<file path="src/rtl/calc_ctrl.sv">
// -----------------------------------------------------------------------------
// calc_ctrl
//
// Sequencer for the button calculator datapath. It conditions the execute and
// clear push buttons into single-cycle press pulses, launches one ALU operation
// per execute press, waits out the ALU latency and writes the result back into
// the accumulator (which also drives the LEDs).
//
// Optional build macro: CALC_DEBOUNCE_EN
//   Defined   -> each synchronised button needs DEB_CYCLES consecutive equal
//                samples before its conditioned level changes.
//   Undefined -> conditioned level is the synchronised level; no debounce
//                counters exist.
//
// Ports:
//   clk           system clock, rising edge
//   reset         synchronous active-high reset
//   btnd          raw execute button (asynchronous)
//   btnu          raw clear-accumulator button (asynchronous)
//   op_code[3:0]  operation from the button encoder
//   sw            operand B switches (sign-extended to DATA_WIDTH)
//   alu_op[3:0]   registered operation presented to the ALU
//   alu_a         operand A, always the accumulator
//   alu_b         operand B, sign-extended sw captured at launch
//   alu_result    ALU result, valid ALU_LAT cycles after operands are driven
//   led           accumulator bits [SW_WIDTH-1:0]
//   busy          high while an operation is in flight
//   result_valid  one-cycle pulse when the accumulator takes an ALU result
// -----------------------------------------------------------------------------
module calc_ctrl #(
    parameter int DATA_WIDTH = 32,
    parameter int SW_WIDTH   = 16,
    parameter int ALU_LAT    = 1,
    parameter int DEB_CYCLES = 4
) (
    input  logic                  clk,
    input  logic                  reset,
    input  logic                  btnd,
    input  logic                  btnu,
    input  logic [3:0]            op_code,
    input  logic [SW_WIDTH-1:0]   sw,
    output logic [3:0]            alu_op,
    output logic [DATA_WIDTH-1:0] alu_a,
    output logic [DATA_WIDTH-1:0] alu_b,
    input  logic [DATA_WIDTH-1:0] alu_result,
    output logic [SW_WIDTH-1:0]   led,
    output logic                  busy,
    output logic                  result_valid
);

    typedef enum logic [1:0] {
        ST_IDLE = 2'd0,
        ST_EXEC = 2'd1,
        ST_WB   = 2'd2
    } state_t;

    localparam int CNT_W = (ALU_LAT > 1) ? $clog2(ALU_LAT) : 1;

    // Catch nonsensical parameter sets at elaboration time.
    if (ALU_LAT < 1 || DEB_CYCLES < 1 || SW_WIDTH > DATA_WIDTH) begin : g_param_check
        $error("calc_ctrl: illegal parameter combination");
    end

    // -------------------------------------------------------------------------
    // Button path: bit 0 = execute (btnd), bit 1 = clear (btnu)
    // -------------------------------------------------------------------------
    logic [1:0] btn_raw;
    logic [1:0] sync1_q, sync1_d;
    logic [1:0] sync2_q, sync2_d;
    logic [1:0] level;              // conditioned button level
    logic [1:0] level_prev_q, level_prev_d;
    logic [1:0] press_p;
    logic       exe_p;
    logic       clr_p;

    assign btn_raw = {btnu, btnd};

    always_comb begin
        sync1_d      = btn_raw;
        sync2_d      = sync1_q;
        level_prev_d = level;
    end

    always_ff @(posedge clk) begin
        if (reset) begin
            sync1_q      <= '0;
            sync2_q      <= '0;
            level_prev_q <= '0;
        end else begin
            sync1_q      <= sync1_d;
            sync2_q      <= sync2_d;
            level_prev_q <= level_prev_d;
        end
    end

`ifdef CALC_DEBOUNCE_EN
    localparam int DEB_W = (DEB_CYCLES > 1) ? $clog2(DEB_CYCLES) : 1;

    genvar gi;
    generate
        for (gi = 0; gi < 2; gi++) begin : g_deb
            logic [DEB_W-1:0] cnt_q, cnt_d;
            logic             deb_q, deb_d;

            // The counter tracks how many consecutive samples have disagreed
            // with the current level; any agreeing sample restarts the count.
            always_comb begin
                cnt_d = cnt_q;
                deb_d = deb_q;
                if (sync2_q[gi] == deb_q) begin
                    cnt_d = '0;
                end else if (cnt_q == DEB_W'(DEB_CYCLES - 1)) begin
                    deb_d = sync2_q[gi];
                    cnt_d = '0;
                end else begin
                    cnt_d = cnt_q + DEB_W'(1);
                end
            end

            always_ff @(posedge clk) begin
                if (reset) begin
                    cnt_q <= '0;
                    deb_q <= 1'b0;
                end else begin
                    cnt_q <= cnt_d;
                    deb_q <= deb_d;
                end
            end

            assign level[gi] = deb_q;
        end
    endgenerate
`else
    assign level = sync2_q;
`endif

    // Rising edge of the conditioned level: one pulse per press, however long held.
    assign press_p = level & ~level_prev_q;
    assign exe_p   = press_p[0];
    assign clr_p   = press_p[1];

    // -------------------------------------------------------------------------
    // Sequencer
    // -------------------------------------------------------------------------
    state_t                state_q, state_d;
    logic [CNT_W-1:0]      cnt_q, cnt_d;
    logic [DATA_WIDTH-1:0] acc_q, acc_d;
    logic [3:0]            op_q, op_d;
    logic [DATA_WIDTH-1:0] b_q, b_d;
    logic                  rv_q, rv_d;
    logic [DATA_WIDTH-1:0] sw_sext;

    assign sw_sext = DATA_WIDTH'($signed(sw));

    always_comb begin
        state_d = state_q;
        cnt_d   = cnt_q;
        acc_d   = acc_q;
        op_d    = op_q;
        b_d     = b_q;
        rv_d    = 1'b0;

        case (state_q)
            ST_IDLE: begin
                // Clear outranks execute when both arrive together.
                if (clr_p) begin
                    acc_d = '0;
                end else if (exe_p) begin
                    op_d    = op_code;
                    b_d     = sw_sext;
                    cnt_d   = '0;
                    state_d = ST_EXEC;
                end
            end
            ST_EXEC: begin
                if (clr_p) begin
                    acc_d   = '0;
                    state_d = ST_IDLE;
                end else begin
                    cnt_d = cnt_q + CNT_W'(1);
                    if (cnt_q == CNT_W'(ALU_LAT - 1)) begin
                        state_d = ST_WB;
                    end
                end
            end
            ST_WB: begin
                // An abort on the write-back cycle discards the result.
                if (clr_p) begin
                    acc_d = '0;
                end else begin
                    acc_d = alu_result;
                    rv_d  = 1'b1;
                end
                state_d = ST_IDLE;
            end
            default: begin
                state_d = ST_IDLE;
            end
        endcase
    end

    always_ff @(posedge clk) begin
        if (reset) begin
            state_q <= ST_IDLE;
            cnt_q   <= '0;
            acc_q   <= '0;
            op_q    <= '0;
            b_q     <= '0;
            rv_q    <= 1'b0;
        end else begin
            state_q <= state_d;
            cnt_q   <= cnt_d;
            acc_q   <= acc_d;
            op_q    <= op_d;
            b_q     <= b_d;
            rv_q    <= rv_d;
        end
    end

    assign alu_op       = op_q;
    assign alu_a        = acc_q;
    assign alu_b        = b_q;
    assign led          = acc_q[SW_WIDTH-1:0];
    assign busy         = (state_q != ST_IDLE);
    assign result_valid = rv_q;

endmodule

</file>
<file path="config.mk">
export PLATFORM = ihp-sg13g2
export DESIGN_NAME = calc_ctrl
export DESIGN_NICKNAME = d
export VERILOG_FILES = /design/src/rtl/calc_ctrl.sv
export SDC_FILE = /design/constraint.sdc
export NUM_CORES = 1
export LEC_CHECK = 0
export BUFFER_PORTS_ARGS = -buffer_cell sg13g2_buf_4
export CORE_ASPECT_RATIO = 1.2
export CORE_MARGIN = 25
export CORE_UTILIZATION = 43
export CTS_BUF_LIST = sg13g2_buf_4 sg13g2_buf_8 sg13g2_buf_16
export DETAILED_ROUTE_END_ITERATION = 12
export PLACE_DENSITY_LB_ADDON = 0.05
export SYNTH_ARGS = -nofsm -noshare
export SYNTH_HDL_FRONTEND = slang
export SYNTH_SLANG_ARGS = --single-unit
export TNS_END_PERCENT = 1
</file>
<file path="constraint.sdc">
create_clock -name clk -period 1 [get_ports clk]
set_input_delay 0.3 -clock clk [delete_from_list [all_inputs] [get_ports clk]]
set_output_delay 0.3 -clock clk [all_outputs]
set_load 0.005 [all_outputs]
</file>
==> flow_metrics.env, run 1 <==
export IMPL_netlist_top_cell_by_area="dfrbpq_1"
export IMPL_finalMaxSlewViolations=0
export IMPL_area_delta_synth_final_pct=78.4
export IMPL_fin_ws_ps=-146
export IMPL_cts_buffers=17
export IMPL_drc=0
export IMPL_worst_pin_slew_ps=327
export IMPL_skew_ps=3.13
export IMPL_r2r_start="state_q[1]"
export IMPL_cp_arrival_ps=850
export IMPL_clock_root_buffer="buf_4"
export IMPL_yosys_area_top_type_share=0.628
export IMPL_slowest_stage="dfrbpq_2"
export IMPL_dr_pass1_iters=4
export IMPL_diodes=0
export IMPL_hpwl_um=9830
export IMPL_timing_final_crit_share=1.15
export IMPL_clockBufferDepth=2
export IMPL_antenna_found_initial=0
export IMPL_hp_class="in -> reg"
export IMPL_critPathLaunchType="flop"
export IMPL_seq_area_frac_synth=0.628
export IMPL_grt_usage=0.0697
export IMPL_drive_above_1_share=0.505
export IMPL_hold_path_cell_count=3
export IMPL_synthDistinctLibCells=20
export IMPL_utilization=0.793
export IMPL_yosys_warnings=1
export IMPL_gp_congestion=0.584
export IMPL_synth_most_common_cell="dfrbpq_1"
export IMPL_endpoint_kind="output port"
export IMPL_cts_sinks=62
export IMPL_synthCells=256
export IMPL_holdPathEnd="alu_b[4]"
export IMPL_ys_top_cells_by_area="dfrbpq_1 (63%), a21o_1 (8.4%), and2_1 (6.4%)"
export IMPL_min_delay_start="sw[4]"
export IMPL_maxCapViolations=0
export IMPL_instances_no_fill=467
export IMPL_clk_pin_slew_worst_paths_ps=30
export IMPL_drt_iter0_drc=123
export IMPL_fin_hold_ws_ps=17.5
export IMPL_via_per_inst=4.63
export IMPL_hold_violations=0
export IMPL_insertion_delay_ps=450
export IMPL_netlist_area_um2=4840
export IMPL_worstPathMaxFanout=3
export IMPL_post_drt_wl_per_cell_um=26.2
export IMPL_first_global_vias=2301
export IMPL_num_vias=2160
export IMPL_slowest_delay_ps=190
export IMPL_vdd_drop_max_mv=12.4
export IMPL_drv_fanout=1
export IMPL_syn_area_per_cell_um2=18.9
export IMPL_yosys_register_bits=62
export IMPL_die_y_um=166
export IMPL_metal2Wirelength_um=7350
export IMPL_finalPower_mw=7.16
export IMPL_pin_count=142
export IMPL_violations="max-fanout violations, negative setup slack"
export IMPL_period_needed_ps=1150
export IMPL_final_nets=523
export IMPL_dr_wl_metal4_um=110
export IMPL_rsz0062_at_grt="yes"
export IMPL_synth_main_ff_cell="dfrbpq_1"
export IMPL_start_util=0.444
export IMPL_grt_max_degree=17
export IMPL_core_area_um2=10900
export IMPL_nFillCells=392
export IMPL_crit_path_cell_trace="or2_1 > buf_4"
export IMPL_rrSetupSlack_ps=20
export IMPL_die_area_um2=24400
export IMPL_status="complete, but fails checks"
export IMPL_dr_wl_metal3_um=4770
export IMPL_r2r_end="alu_b[6]"
export IMPL_finalSetupViolations=86
export IMPL_power_density_nw_per_um2=829
export IMPL_setup_tns_ps=-4550
export IMPL_dieWidth_um=147
export IMPL_cp_top_family="flip-flops"
export IMPL_critical_path_class="reg -> out"
export IMPL_grt_pass1_wl_um=17800
export IMPL_row_count=30
export IMPL_tritoncts="done"
export IMPL_ant_nets=0
export IMPL_synthTopCellsByCount="dfrbpq_1 (62), buf_1 (42), nand2_1 (40), and2_1 (34), a21o_1 (32)"
export IMPL_port_buffers=141
export IMPL_reg2reg_depth=6
export IMPL_max_freq_ghz=0.873
export IMPL_path_buf_inv=1
export IMPL_tap_cells=0
export IMPL_htreeDepth=4
export IMPL_drt_wl_total_um=12200
export IMPL_dp_cells=442
export IMPL_required_ps=700
export IMPL_p_leak_nw=252
export IMPL_slew_headroom=0.870
export IMPL_grt_overflow=0
[logic make-up after synthesis]
family | Yosys count | share of synthesized area
DFF | 62 | 0.628
and+or+nand+nor | 92 | 0.164
xor gates and xnor gates | 1 | 0.00300
other | 1 | 0.00150
AOI/OAI and AO/OA | 53 | 0.123
buffers and inverters | 47 | 0.0803
[power by group]
part           total, mW  switching (mW)  internal [mW]
clock               3.30           0.855           2.44
sequential          3.45          0.0202           3.43
combinational      0.410           0.144          0.266
total               7.16            1.02           6.14
[routing by layer]
metal | part of all wire | global-route usage
Metal5 | 0 | 0
Metal4 | 0.0090 | 0.00148
Metal3 | 0.39 | 0.0941
Metal2 | 0.60 | 0.195
[flip-flops by register name, summed over array words and instances (netlist names)]
register / cells
cnt_q: 1
alu_op: 4
level_prev_q: 2
alu_b: 16
state_q: 2
alu_a: 32
sync1_q: 2
result_valid: 1
level: 2
[through the flow]
step | area [µm²] | setup WS [ps]
final | 8630 | -146
after global routing | 8630 | -195
after CTS | 8360 | -156
after detailed placement | 7340 | -60.6
after global placement | 7340 | -30.6
after floorplan | 5280 | -8.27
[timing repair]
action | 4_1_cts | 5_1_grt
endpoints found under the setup margin | 95 | 135
resized for setup | 47 | 49
hold buffers | 2 | 0
pin swaps | 3 | 12
setup buffers | 4 | 0
endpoints found under the hold margin | 2 | 0
[area by class of cell]
cell class              count  area (µm²)  share of cell area
flip-flops and latches     62        3110               0.360
multi-input cells         146        1430               0.166
repair buffers            176        2870               0.333
clock buffers              17         740              0.0858
inverters                   2        12.7             0.00147
tie cells                  62         450              0.0522
clock inverters             2        10.9             0.00126
[worst max path at each step]
stage | startpoint | end | slack [ps] | cells past startpoint
6_report | state_q[1] | busy | -150 | 2
5_1_grt | state_q[1] | busy | -200 | 2
4_1_cts | alu_b[15] | alu_b[16] | -160 | 2
3_5_place_dp | reset | alu_a[21] | -60 | 6
3_3_place_gp | reset | alu_a[20] | -30 | 6
2_1_floorplan | reset | alu_a[10] | -8 | 4
[placed cells by master (no fill, tap or decap)]
cell type and instances:
a21o_1 32, a21oi_1 17, a21oi_2 4, and2_1 34, buf_1 7, buf_16 16
buf_2 10, buf_4 112, buf_8 46, dfrbpq_1 22, dfrbpq_2 40, dlygate4sd3_1 2
inv_1 3, inv_2 1, nand2_1 39, nand2_2 1, nand2b_1 1, nor2_1 2
nor2_2 1, nor2b_1 6, nor2b_2 1, nor3_1 2, nor3_2 2, nor4_2 1
or2_1 1, or3_2 1, tiehi 62, xnor2_1 1
[tightest hold or removal path: cells and delay by family]
family / cells / cell delay [ps]
simple gates: 1 / 30
compound gates: 1 / 50
buf+inv: 1 / 60
Note: power is estimated with default switching activity, not from simulation.
==> run 2: changes to the inputs <==
--- a/config.mk
+++ b/config.mk
@@ -7,4 +7,5 @@
 export LEC_CHECK = 0
 export BUFFER_PORTS_ARGS = -buffer_cell sg13g2_buf_4
+export CAP_MARGIN = 20
 export CORE_ASPECT_RATIO = 1.2
 export CORE_MARGIN = 25
==> constraint.sdc (replaced) <==
create_clock -name clk -period 1 [get_ports clk]
set_input_delay 0.3 -clock clk [delete_from_list [all_inputs] [get_ports clk]]
set_output_delay 0.3 -clock clk [all_outputs]
set_load 0.01 [all_outputs]
==> run 2 against run 1 <==
The run still ends with max-fanout violations, negative setup slack unresolved. Largest power group unchanged. Combinational power grew 5%. Wire length is 0.76% higher. First-iteration DRC count down 19%. Via count fell by 1.3%. Clock power about the same. Die area is the same. Core utilization up 1.3 points. Non-clock buffer count increased by 1. Fmax about the same. Clock-buffer cell count unchanged.
==> flow_metrics.env, run 2 (synthesis gave the netlist of run 1 again) <==
export IMPL_slowest_stage="dfrbpq_2"
export IMPL_vdd_drop_max_mv=10.5
export IMPL_min_delay_start="sw[4]"
export IMPL_die_y_um=166
export IMPL_clockBufferDepth=2
export IMPL_worst_pin_slew_ps=327
export IMPL_start_util=0.444
export IMPL_largest_reg_flops=32
export IMPL_critPathLaunchType="flop"
export IMPL_maxCapViolations=0
export IMPL_first_global_vias=2323
export IMPL_clock_root_buffer="buf_4"
export IMPL_dieWidth_um=147
export IMPL_core_area_um2=10900
export IMPL_clk_pin_slew_worst_paths_ps=30
export IMPL_r2r_end="alu_b[6]"
export IMPL_mostFrequentLayoutCell="buf_4"
export IMPL_gp_congestion=0.584
export IMPL_dr_pass1_iters=4
export IMPL_cp_arrival_ps=850
export IMPL_finalSetupViolations=86
export IMPL_worstPathMaxFanout=8
export IMPL_pin_count=142
export IMPL_via_per_inst=4.55
export IMPL_cp_top_family="flip-flops"
export IMPL_p_leak_nw=252
export IMPL_crit_path_cell_trace="buf_8 > buf_8"
export IMPL_power_density_nw_per_um2=819
export IMPL_hp_class="in -> reg"
export IMPL_drt_iter0_drc=100
export IMPL_rsz0062_at_grt="yes"
export IMPL_path_buf_inv=2
export IMPL_max_freq_ghz=0.872
export IMPL_htreeDepth=4
export IMPL_port_buffers=141
export IMPL_row_count=30
export IMPL_area_delta_synth_final_pct=81.3
export IMPL_reg2reg_depth=6
export IMPL_timing_final_crit_share=1.15
export IMPL_drive_above_1_share=0.515
export IMPL_antenna_found_initial=0
export IMPL_ant_nets=0
export IMPL_final_nets=524
export IMPL_status="complete, but fails checks"
export IMPL_die_area_um2=24400
export IMPL_critical_path_class="reg -> out"
export IMPL_num_vias=2131
export IMPL_setup_tns_ps=-4780
export IMPL_hold_path_cell_count=3
export IMPL_tritoncts="done"
export IMPL_grt_overflow=0
export IMPL_insertion_delay_ps=450
export IMPL_hpwl_um=9830
export IMPL_slowest_delay_ps=210
export IMPL_endpoint_kind="output port"
export IMPL_required_ps=700
export IMPL_startpoint="alu_b[15]"
export IMPL_cpMostUsedCell="buf_8"
export IMPL_dp_slack_ps=-60.6
export IMPL_grt_usage=0.0705
export IMPL_finalMaxSlewViolations=0
export IMPL_violations="max-fanout violations, negative setup slack"
export IMPL_skew_ps=2.91
export IMPL_tap_cells=0
export IMPL_diodes=0
export IMPL_drv_fanout=1
export IMPL_period_needed_ps=1150
export IMPL_rrSetupSlack_ps=20
export IMPL_cts_buffers=17
export IMPL_drt_wl_total_um=12300
export IMPL_grt_pass1_wl_um=18000
export IMPL_drc=0
export IMPL_final_cell_mix="buf_4 (97), tiehi (62), buf_8 (60)"
export IMPL_nFillCells=365
export IMPL_slew_headroom=0.870
export IMPL_fin_ws_ps=-146
export IMPL_cts_sinks=62
export IMPL_hold_violations=0
export IMPL_post_drt_wl_per_cell_um=26.3
export IMPL_r2r_start="state_q[1]"
export IMPL_grt_max_degree=17
export IMPL_holdPathEnd="alu_b[4]"
-- run 2: cell types whose count changed in the layout (fill, tap and decap cells not counted), moves of 6 or more --
cell and delta:
dfrbpq_2 +6, buf_8 +14, buf_4 -15, dfrbpq_1 -6
-- run 2: timing repair --
action | CTS | global route
pin swaps | 3 | 10
hold buffers | 2 | 0
resized for setup | 72 | 43
endpoints found under the hold margin | 2 | 0
setup buffers | 5 | 0
endpoints found under the setup margin | 95 | 135
-- run 2: metrics by stage --
stage,power [mW],std cells,util,hold WS [ps],area (µm²)
floorplan,3.58,317,-,246,5280
global placement,3.83,442,0.674,248,7340
detailed placement,3.84,442,0.674,251,7340
CTS,7.21,468,0.783,2.38,8520
global route,7.39,468,0.805,1.01,8770
finish,7.18,468,0.805,12.2,8770
-- run 2: how the worst max path moves through the flow --
stage / to / slack, ps / depth (start not counted)
5_1_grt: alu_b[21] / -200 / 2
4_1_cts: alu_b[16] / -160 / 2
3_3_place_gp: alu_a[20] / -30 / 6
6_report: alu_b[21] / -150 / 2
2_1_floorplan: alu_a[10] / -8 / 4
3_5_place_dp: alu_a[21] / -60 / 6
-- run 2: area by class of cell --
type                    instances  area (µm²)  share of cell area
tie cells                      62         450              0.0513
repair buffers                177        3000               0.342
clock buffers                  17         740              0.0845
inverters                       2        12.7             0.00145
flip-flops and latches         62        3120               0.356
clock inverters                 2        10.9             0.00124
multi-input cells             146        1430               0.163
-- run 2: metal layers --
| layer | up-vias | wire length (µm) | track usage |
|---|---|---|---|
| Metal2 | 907 | 7520 | 0.198 |
| Metal1 | 1214 | - | - |
| Metal4 | 0 | 93 | 0.00148 |
| Metal5 | - | 0 | 0 |
| Metal3 | 10 | 4700 | 0.0944 |
-- run 2: report_power, final --
group          total [mW]  internal (mW)  switching, mW
clock                3.30           2.44          0.858
sequential           3.45           3.43         0.0215
combinational       0.429          0.273          0.156
total                7.18           6.15           1.04
-- run 2: tightest hold or removal path: cells and delay by family --
kind,cells,cell delay (ps)
AO/OA/AOI/OAI,1,50
AND/OR/NAND/NOR,1,30
buffers and inverters,1,60
==> run 3: changes to the inputs <==
MAX_ROUTING_LAYER = Metal4   (was default)
==> run 3 against run 2 <==
The run still ends with max-fanout violations, negative setup slack unresolved. Fmax about the same. Hold slack better by 0.51 ps. Sequential power hardly changed. Critical path type unchanged.
==> flow_metrics.env, run 3 (synthesis gave the netlist of run 1 again) <==
export IMPL_status="complete, but fails checks"
export IMPL_violations="max-fanout violations, negative setup slack"
export IMPL_row_count=30
export IMPL_cts_buffers=17
export IMPL_worstPathMaxFanout=8
export IMPL_insertion_delay_ps=450
export IMPL_gp_congestion=0.731
export IMPL_htreeDepth=4
export IMPL_antenna_found_initial=0
export IMPL_vdd_drop_max_mv=10.5
export IMPL_clock_root_buffer="buf_4"
export IMPL_dr_pass1_iters=4
export IMPL_first_global_vias=2352
export IMPL_port_buffers=141
export IMPL_grt_pass1_wl_um=18000
export IMPL_via_per_inst=4.55
export IMPL_worst_pin_slew_ps=327
export IMPL_hold_violations=0
export IMPL_post_drt_wl_per_cell_um=26.2
export IMPL_max_freq_ghz=0.873
export IMPL_clk_pin_slew_worst_paths_ps=30
export IMPL_utilization=0.809
export IMPL_fin_ws_ps=-146
export IMPL_busiest_layer="Metal2"
export IMPL_metal4_usage=0.00148
export IMPL_rsz0062_at_grt="yes"
export IMPL_critPathLaunchType="flop"
export IMPL_slew_headroom=0.870
export IMPL_p_leak_nw=251
export IMPL_clockBufferDepth=2
export IMPL_required_ps=700
export IMPL_maxCapViolations=0
export IMPL_die_y_um=166
export IMPL_area_delta_synth_final_pct=82.1
export IMPL_start_util=0.444
export IMPL_cp_arrival_ps=850
export IMPL_timing_final_crit_share=1.15
export IMPL_drv_fanout=1
export IMPL_grt_max_degree=17
export IMPL_dieWidth_um=147
export IMPL_num_vias=2137
export IMPL_drt_wl_total_um=12300
export IMPL_hpwl_um=9830
export IMPL_final_cell_mix="buf_4 (97), tiehi (62), buf_8 (61)"
export IMPL_tritoncts="done"
export IMPL_fin_hold_ws_ps=12.8
export IMPL_drive_above_1_share=0.511
export IMPL_drc=0
export IMPL_power_density_nw_per_um2=816
export IMPL_cts_sinks=62
export IMPL_tap_cells=0
export IMPL_grt_usage=0.0978
export IMPL_drt_iter0_drc=115
export IMPL_final_nets=526
export IMPL_use_metal2=0.197
export IMPL_finalSetupViolations=86
export IMPL_endpoint_kind="output port"
export IMPL_metal3_usage=0.0958
export IMPL_pin_count=142
export IMPL_mostFrequentLayoutCell="buf_4"
export IMPL_period_needed_ps=1150
export IMPL_diodes=0
export IMPL_critical_path_class="reg -> out"
export IMPL_die_area_um2=24400
export IMPL_skew_ps=2.40
export IMPL_grt_overflow=0
export IMPL_finalMaxSlewViolations=0
export IMPL_hp_class="in -> reg"
export IMPL_core_area_um2=10900
export IMPL_largest_reg_flops=32
export IMPL_ant_nets=0
-- run 3: cell count changes in the layout (fill, tap and decap cells not counted) --
cell           delta
dlygate4sd3_1     +2
a21oi_2           -1
buf_2             -1
buf_8             +1
a21oi_1           +1
-- run 3: path summary, 6_finish.rpt --
kind	startpoint	to	slack [ps]	depth (start not counted)
worst max register to register	state_q[1]	alu_b[6]	20	6
worst min register to register	sync1_q[0]	level[0]	260	1
worst min-delay path	sw[4]	alu_b[4]	10	3
worst max-delay path	alu_b[15]	alu_b[21]	-150	2
-- run 3: routing by layer --
layer,routed length (µm),vias to the layer above
Metal4,106,0
Metal1,-,1217
Metal3,4670,16
Metal5,0,-
Metal2,7540,904
-- run 3: what timing repair did --
item | in CTS | in global routing
resized for setup | 72 | 43
endpoints found under the hold margin | 2 | 2
hold buffers | 2 | 2
gates cloned | 0 | 0
setup buffers | 5 | 0
endpoints found under the setup margin | 95 | 135
pin swaps | 3 | 11
-- run 3: power by group --
| group | switching (mW) | internal (mW) | total [mW] |
|---|---|---|---|
| registers | 0.0214 | 3.43 | 3.45 |
| logic | 0.156 | 0.277 | 0.434 |
| clock network | 0.857 | 2.44 | 3.30 |
| total | 1.03 | 6.15 | 7.18 |
-- run 3: per-stage QoR --
step                      instance area (µm²)  cells  worst slack, ps  setup TNS [ps]  power (mW)
final                                    8810    470             -146           -4740        7.18
after global routing                     8810    470             -198           -9240        7.40
after CTS                                8520    468             -158           -6500        7.21
after detailed placement                 7340    442            -60.6            -475        3.84
after global placement                   7340    442            -30.6            -150        3.83
after floorplan                          5280    317            -8.27            -233        3.58
-- run 3: layout make-up --
class	count	area, µm²
clock buffers	17	740
fillers	361	2080
clock inverters	2	10.9
inverters	2	12.7
multi-input cells	146	1430
flip-flops and latches	62	3120
tie cells	62	450
repair buffers	179	3050
-- run 3: critical path: stages (launching register included) --
cell	delay (ps)
dfrbpq_2	210
buf_8	110
buf_8	80
